<file path="src/rtl/mux_sched_pkg.sv">
// Shared definitions for the round-robin mux scheduler: FSM state encoding
// and the helper that sizes the mux select from the requester count.
package mux_sched_pkg;

  // Scheduler state: IDLE waits for any request, GRANT owns the mux select.
  typedef enum logic [0:0] {
    ST_IDLE  = 1'b0,
    ST_GRANT = 1'b1
  } state_t;

  // Width of a select able to address n inputs; never narrower than one bit.
  function automatic int sel_width(input int n);
    return (n <= 2) ? 1 : $clog2(n);
  endfunction

endpackage

</file>
<file path="src/rtl/rr_pick.sv">
// Combinational round-robin picker: finds the first unmasked request starting
// at ptr and wrapping around. Rotates the request vector so ptr lands on bit 0,
// priority-encodes the lowest set bit, then rotates the index back.
module rr_pick
  import mux_sched_pkg::*;
#(
  parameter int N_REQ = 4
) (
  input  logic [N_REQ-1:0]            req,
  input  logic [sel_width(N_REQ)-1:0] ptr,
  input  logic [N_REQ-1:0]            mask,
  output logic [sel_width(N_REQ)-1:0] winner,
  output logic                        found
);

  localparam int SEL_W = sel_width(N_REQ);
  localparam logic [SEL_W:0] N_EXT = (SEL_W+1)'(N_REQ);
  localparam logic [SEL_W:0] LAST  = (SEL_W+1)'(N_REQ - 1);

  logic [N_REQ-1:0] masked;
  logic [N_REQ-1:0] rotated;
  logic [SEL_W:0]   first_off;

  // Modular add of two indices below N_REQ; the wrap is an explicit compare so
  // a non-power-of-two N_REQ never produces an index past the last input.
  function automatic logic [SEL_W-1:0] wrap_add(input logic [SEL_W-1:0] base,
                                                input logic [SEL_W:0]   off);
    logic [SEL_W:0] sum;
    sum = {1'b0, base} + off;
    if (sum > LAST) sum = sum - N_EXT;
    return sum[SEL_W-1:0];
  endfunction

  assign masked = req & ~mask;
  assign found  = |masked;

  // Rotate the masked requests so that position ptr becomes bit 0.
  always_comb begin
    rotated = '0;
    for (int k = 0; k < N_REQ; k++) begin
      rotated[k] = masked[wrap_add(ptr, (SEL_W+1)'(k))];
    end
  end

  // Lowest set bit of the rotated vector is the nearest requester after ptr.
  always_comb begin
    first_off = '0;
    for (int k = N_REQ - 1; k >= 0; k--) begin
      if (rotated[k]) first_off = (SEL_W+1)'(k);
    end
    winner = wrap_add(ptr, first_off);
  end

endmodule

</file>
<file path="src/rtl/mux_rr_sched.sv">
// Round-robin scheduler owning the select of an N_REQ:1 data mux. Grants one
// requester at a time for at most MAX_BURST transfer beats, forwards the
// selected word over a valid/ready channel and rotates priority on release.
module mux_rr_sched
  import mux_sched_pkg::*;
#(
  parameter int N_REQ     = 4,
  parameter int DATA_W    = 8,
  parameter int MAX_BURST = 4
) (
  input  logic                        clk,
  input  logic                        rst,
  input  logic [N_REQ-1:0]            req,
  input  logic [N_REQ*DATA_W-1:0]     data,
  input  logic                        out_ready,
  output logic                        out_valid,
  output logic [DATA_W-1:0]           out_data,
  output logic [sel_width(N_REQ)-1:0] sel,
  output logic [N_REQ-1:0]            ack,
  output logic                        busy
);

  localparam int SEL_W = sel_width(N_REQ);
  localparam int BC_W  = $clog2(MAX_BURST + 1);
  localparam logic [BC_W-1:0]  BC_LAST  = BC_W'(MAX_BURST - 1);
  localparam logic [SEL_W-1:0] SEL_LAST = SEL_W'(N_REQ - 1);

  state_t            state;
  logic [SEL_W-1:0]  ptr;
  logic [BC_W-1:0]   beat_cnt;

  logic              granted;
  logic              xfer;
  logic              rel_abort;
  logic              rel_burst;
  logic              release_now;
  logic [SEL_W-1:0]  next_ptr;
  logic [SEL_W-1:0]  pick_ptr;
  logic [SEL_W-1:0]  winner;
  logic [N_REQ-1:0]  pick_mask;
  logic [N_REQ-1:0]  sel_onehot;
  logic              found;

  assign granted    = (state == ST_GRANT);
  assign busy       = granted;
  assign sel_onehot = {{(N_REQ-1){1'b0}}, 1'b1} << sel;

  // The granted requester's own req is its valid; a transfer is valid & ready.
  assign out_valid = granted & req[sel];
  assign xfer      = out_valid & out_ready;
  assign ack       = xfer ? sel_onehot : '0;

  // A grant ends when the owner withdraws, or on the last beat of a full burst.
  assign rel_abort   = granted & ~req[sel];
  assign rel_burst   = xfer & (beat_cnt == BC_LAST);
  assign release_now = rel_abort | rel_burst;

  // Priority moves to the requester after the one just released.
  assign next_ptr = (sel == SEL_LAST) ? '0 : sel + SEL_W'(1);

  // In GRANT the picker already looks at the post-release pointer, so a new
  // winner is loaded on the release edge without an idle bubble. Only an
  // aborting owner is masked; a burst-limited owner may win again if alone.
  assign pick_ptr  = granted ? next_ptr : ptr;
  assign pick_mask = rel_abort ? sel_onehot : '0;

  rr_pick #(
    .N_REQ (N_REQ)
  ) u_pick (
    .req    (req),
    .ptr    (pick_ptr),
    .mask   (pick_mask),
    .winner (winner),
    .found  (found)
  );

  // Data mux driven by the registered select; compare-based so unused select
  // codes for a non-power-of-two N_REQ simply yield zero.
  always_comb begin
    out_data = '0;
    for (int k = 0; k < N_REQ; k++) begin
      if (sel == SEL_W'(k)) out_data = data[k*DATA_W +: DATA_W];
    end
  end

  // Scheduler FSM: grant, burst counting, release and same-cycle re-arbitration.
  always_ff @(posedge clk or posedge rst) begin
    if (rst) begin
      state    <= ST_IDLE;
      sel      <= '0;
      ptr      <= '0;
      beat_cnt <= '0;
    end else begin
      case (state)
        ST_IDLE: begin
          if (found) begin
            sel      <= winner;
            beat_cnt <= '0;
            state    <= ST_GRANT;
          end
        end
        ST_GRANT: begin
          if (release_now) begin
            ptr      <= next_ptr;
            beat_cnt <= '0;
            if (found) sel <= winner;
            else       state <= ST_IDLE;
          end else if (xfer) begin
            beat_cnt <= beat_cnt + BC_W'(1);
          end
        end
        default: state <= ST_IDLE;
      endcase
    end
  end

endmodule
</file>
<file path="config.mk">
export PLATFORM = ihp-sg13g2
export DESIGN_NAME = mux_rr_sched
export DESIGN_NICKNAME = d
export VERILOG_FILES = /design/src/rtl/mux_sched_pkg.sv /design/src/rtl/rr_pick.sv /design/src/rtl/mux_rr_sched.sv
export SDC_FILE = /design/constraint.sdc
export NUM_CORES = 1
export LEC_CHECK = 0
export BUFFER_PORTS_ARGS = -buffer_cell sg13g2_buf_2
export CAP_MARGIN = 25
export CORE_AREA = 18 18 81 84
export CTS_CLUSTER_SIZE = 6
export DETAILED_ROUTE_END_ITERATION = 12
export DIE_AREA = 0 0 99 102
export GPL_TIMING_DRIVEN = 1
export PLACE_DENSITY = 0.79
export SLEW_MARGIN = 10
export SYNTH_ARGS = -nofsm -noshare
export SYNTH_HDL_FRONTEND = slang
export SYNTH_SLANG_ARGS = --single-unit
</file>
<file path="constraint.sdc">
create_clock -name clk -period 1.74 [get_ports clk]
set_input_delay 0.348 -clock clk [delete_from_list [all_inputs] [get_ports clk]]
set_output_delay 0.348 -clock clk [all_outputs]
set_load 0.02 [all_outputs]
</file>
==> reports/summary.txt <==
max-fanout violation count: 0
hold_ws: 0.290 ns
Reg clk slew, reported paths: 0.04 ns
post-placement cell area: 1910 um^2
n_taps: 0
Mapped Cells: 90
WP data arrival: 1.19 ns
wire length on Metal2: 1950 um
Critical Path Start Type: primary input
RePlAce Congestion: 0.497
Synth Register Bits: 8
Cell variety after synth: 23
pwr/cell area: 670 nW/um^2
reg2reg path depth: 6
Post-CTS Setup Repair Bufs: 0
worst-skew pair later-pin latency: 0.15 ns
hold_sp: beat_cnt[2]$_DFFE_PP0P_
largest net degree at the start of global routing: 9
Crit path required time: 1.39 ns
post-route cell area: 1930 um^2
Cell Area, Synth: 1450 um^2
Final Critical Period: 1.54 ns
max layer used: Metal4
worst-margin pin slew: 0.230 ns
PortBufs: 54
crit path kind: primary input to output port
global-route wire length before repair: 6140 um
placed insts: 144
sum of negative setup slack: 0 ns
routed wl Metal3: 1960 um
Post-layout nets: 188
Max Fclk: 651 MHz
Post-DP HPWL: 3650 um
fin. max-slew vios: 0
static leakage: 142 nW
Non-Filler Instances: 147
global-route usage over all layers: 5.43%
RSZ-0062 raised after global routing: false
antenna-violating nets left: 0
Resize count post-CTS: 0
run status: finished clean
DRC: 0
Area Overhead vs Synth: 33.2%
r2r startpoint: busy$_DFF_PP0_
Setup-failing EPs final: 0
Core Rows: 17
Worst Setup SP: req[2]
Die ar.: 10100 um^2
initial core utilization: 36.2%
H-tree depth reported by CTS: 1
Core ar.: 4010 um^2
Worst VDD drop: 2150 uV
initial antenna violation count: 0
total gr overflow: 0
die width: 99 um
CTS tree: done
Period Utilization, post-route: 88.3%
Post-CTS Hold Buffers: 0
maxcap violations: 0
detailed-route vias per instance: 6.13
Total Wirelength: 4110 um
crit path max fanout: 8
syn nets: 129
Slew headroom: 90.8%
WL/cell: 28.0 um
Design Power: 1.30 mW
Layout Skew: 0.00518 ns
share of layout cells above drive strength 1: 40.1%
drt initial violations: 95
Pre-antenna DRT Iters: 4
Min-Delay Path Class: flop to flop
Vias: 901
Ports: 55
Hold Crit Depth: 2
crit end category: output port
CTS Sinks: 8
clock buffer depth: 2
Root Buffer: buf_2
Ant. Diodes: 0
TritonCTS buffer count: 3
DR WL Metal4: 200 um
post-synthesis sequential area ratio: 27.0%
syn avg cell area: 16.1 um^2
die outline height: 102 um
Final Hold Fails: 0
warnings from Yosys: 1
vias in the first global route: 877
==> sequential cells by signal (all words and copies together), names as in the netlist <==
register	count
sel	2
ptr	2
beat_cnt	3
busy	1
==> cells in the mapped netlist, drive strengths merged <==
| cell type | count | area share, % |
|---|---|---|
| inv | 9 | 3.4 |
| mux4 | 9 | 24 |
| nor2 | 9 | 4.5 |
| dfrbpq | 8 | 27 |
| a21oi | 7 | 4.4 |
| o21ai | 7 | 4.4 |
| buf | 6 | 5.5 |
| mux2 | 5 | 6.4 |
| nand2 | 5 | 2.5 |
| nand3 | 5 | 3.1 |
| nor3 | 5 | 3.1 |
| nand4 | 4 | 3.0 |
| a21o | 2 | 1.8 |
| nand3b | 2 | 1.8 |
| xor2 | 2 | 2.0 |
| a221oi | 1 | 1.0 |
| a22oi | 1 | 0.75 |
| and2 | 1 | 0.63 |
| nand2b | 1 | 0.63 |
| nor2b | 1 | 0.63 |
==> layout by cell type, fill, tap and decap left out, types with 7 or more instances in the layout <==
| master | count |
|---|---|
| buf_2 | 58 |
| mux4_1 | 9 |
| inv_1 | 9 |
| nor2_1 | 9 |
| dfrbpq_1 | 8 |
| a21oi_1 | 7 |
| o21ai_1 | 7 |
==> worst paths after layout <==
path                                           end  slack (ns)
setup reg to reg                sel[1]$_DFFE_PP0P_        0.47
setup / recovery                            ack[1]        0.20
min in group asynchronous  beat_cnt[1]$_DFFE_PP0P_        0.58
hold / removal             beat_cnt[2]$_DFFE_PP0P_        0.29
hold reg to reg            beat_cnt[2]$_DFFE_PP0P_        0.29
max in group asynchronous       ptr[1]$_DFFE_PP0P_        1.14
==> critical path, cell delays in order <==
cell and delay [ns]:
buf_2 0.10, mux4_1 0.18, and2_1 0.15, nand2_1 0.15
nor3_1 0.12, buf_2 0.13
==> per-stage QoR <==
stage | utilization, % | worst slack (ns)
2_1_floorplan | - | 0.304
3_3_place_gp | 47.6 | 0.259
3_5_place_dp | 47.6 | 0.211
4_1_cts | 48.2 | 0.206
5_1_grt | 48.2 | 0.115
6_report | 48.2 | 0.203
==> kinds of logic (layout without fill, tap and decap cells) <==
group,count (synthesis),count (layout),synth area share [%]
compound gates,18,18,12.2
xor+xnor,2,2,2.00
buf+inv,15,72,8.88
flops,8,8,27.0
mux,14,14,30.0
simple gates,33,33,19.9
==> power breakdown <==
part | internal, mW | total, mW | switching, mW
clock | 0.0341 | 0.0723 | 0.0381
combinational | 0.438 | 0.830 | 0.392
sequential | 0.339 | 0.393 | 0.0537
==> area by class of cell <==
cell class / instances / area (um^2)
multi-input cells: 67 / 931
fillers: 236 / 2080
repair buffers: 60 / 535
clock buffers: 3 / 27.2
flip-flops and latches: 8 / 392
inverters: 9 / 49.0
==> metal layers <==
| metal | global-route usage (%) | vias to the layer above |
|---|---|---|
| Metal5 | 0 | - |
| Metal3 | 8.14 | 36 |
| Metal2 | 14.2 | 402 |
| Metal4 | 0 | 0 |
| Metal1 | - | 463 |
Power figures use the tool's default switching activity.
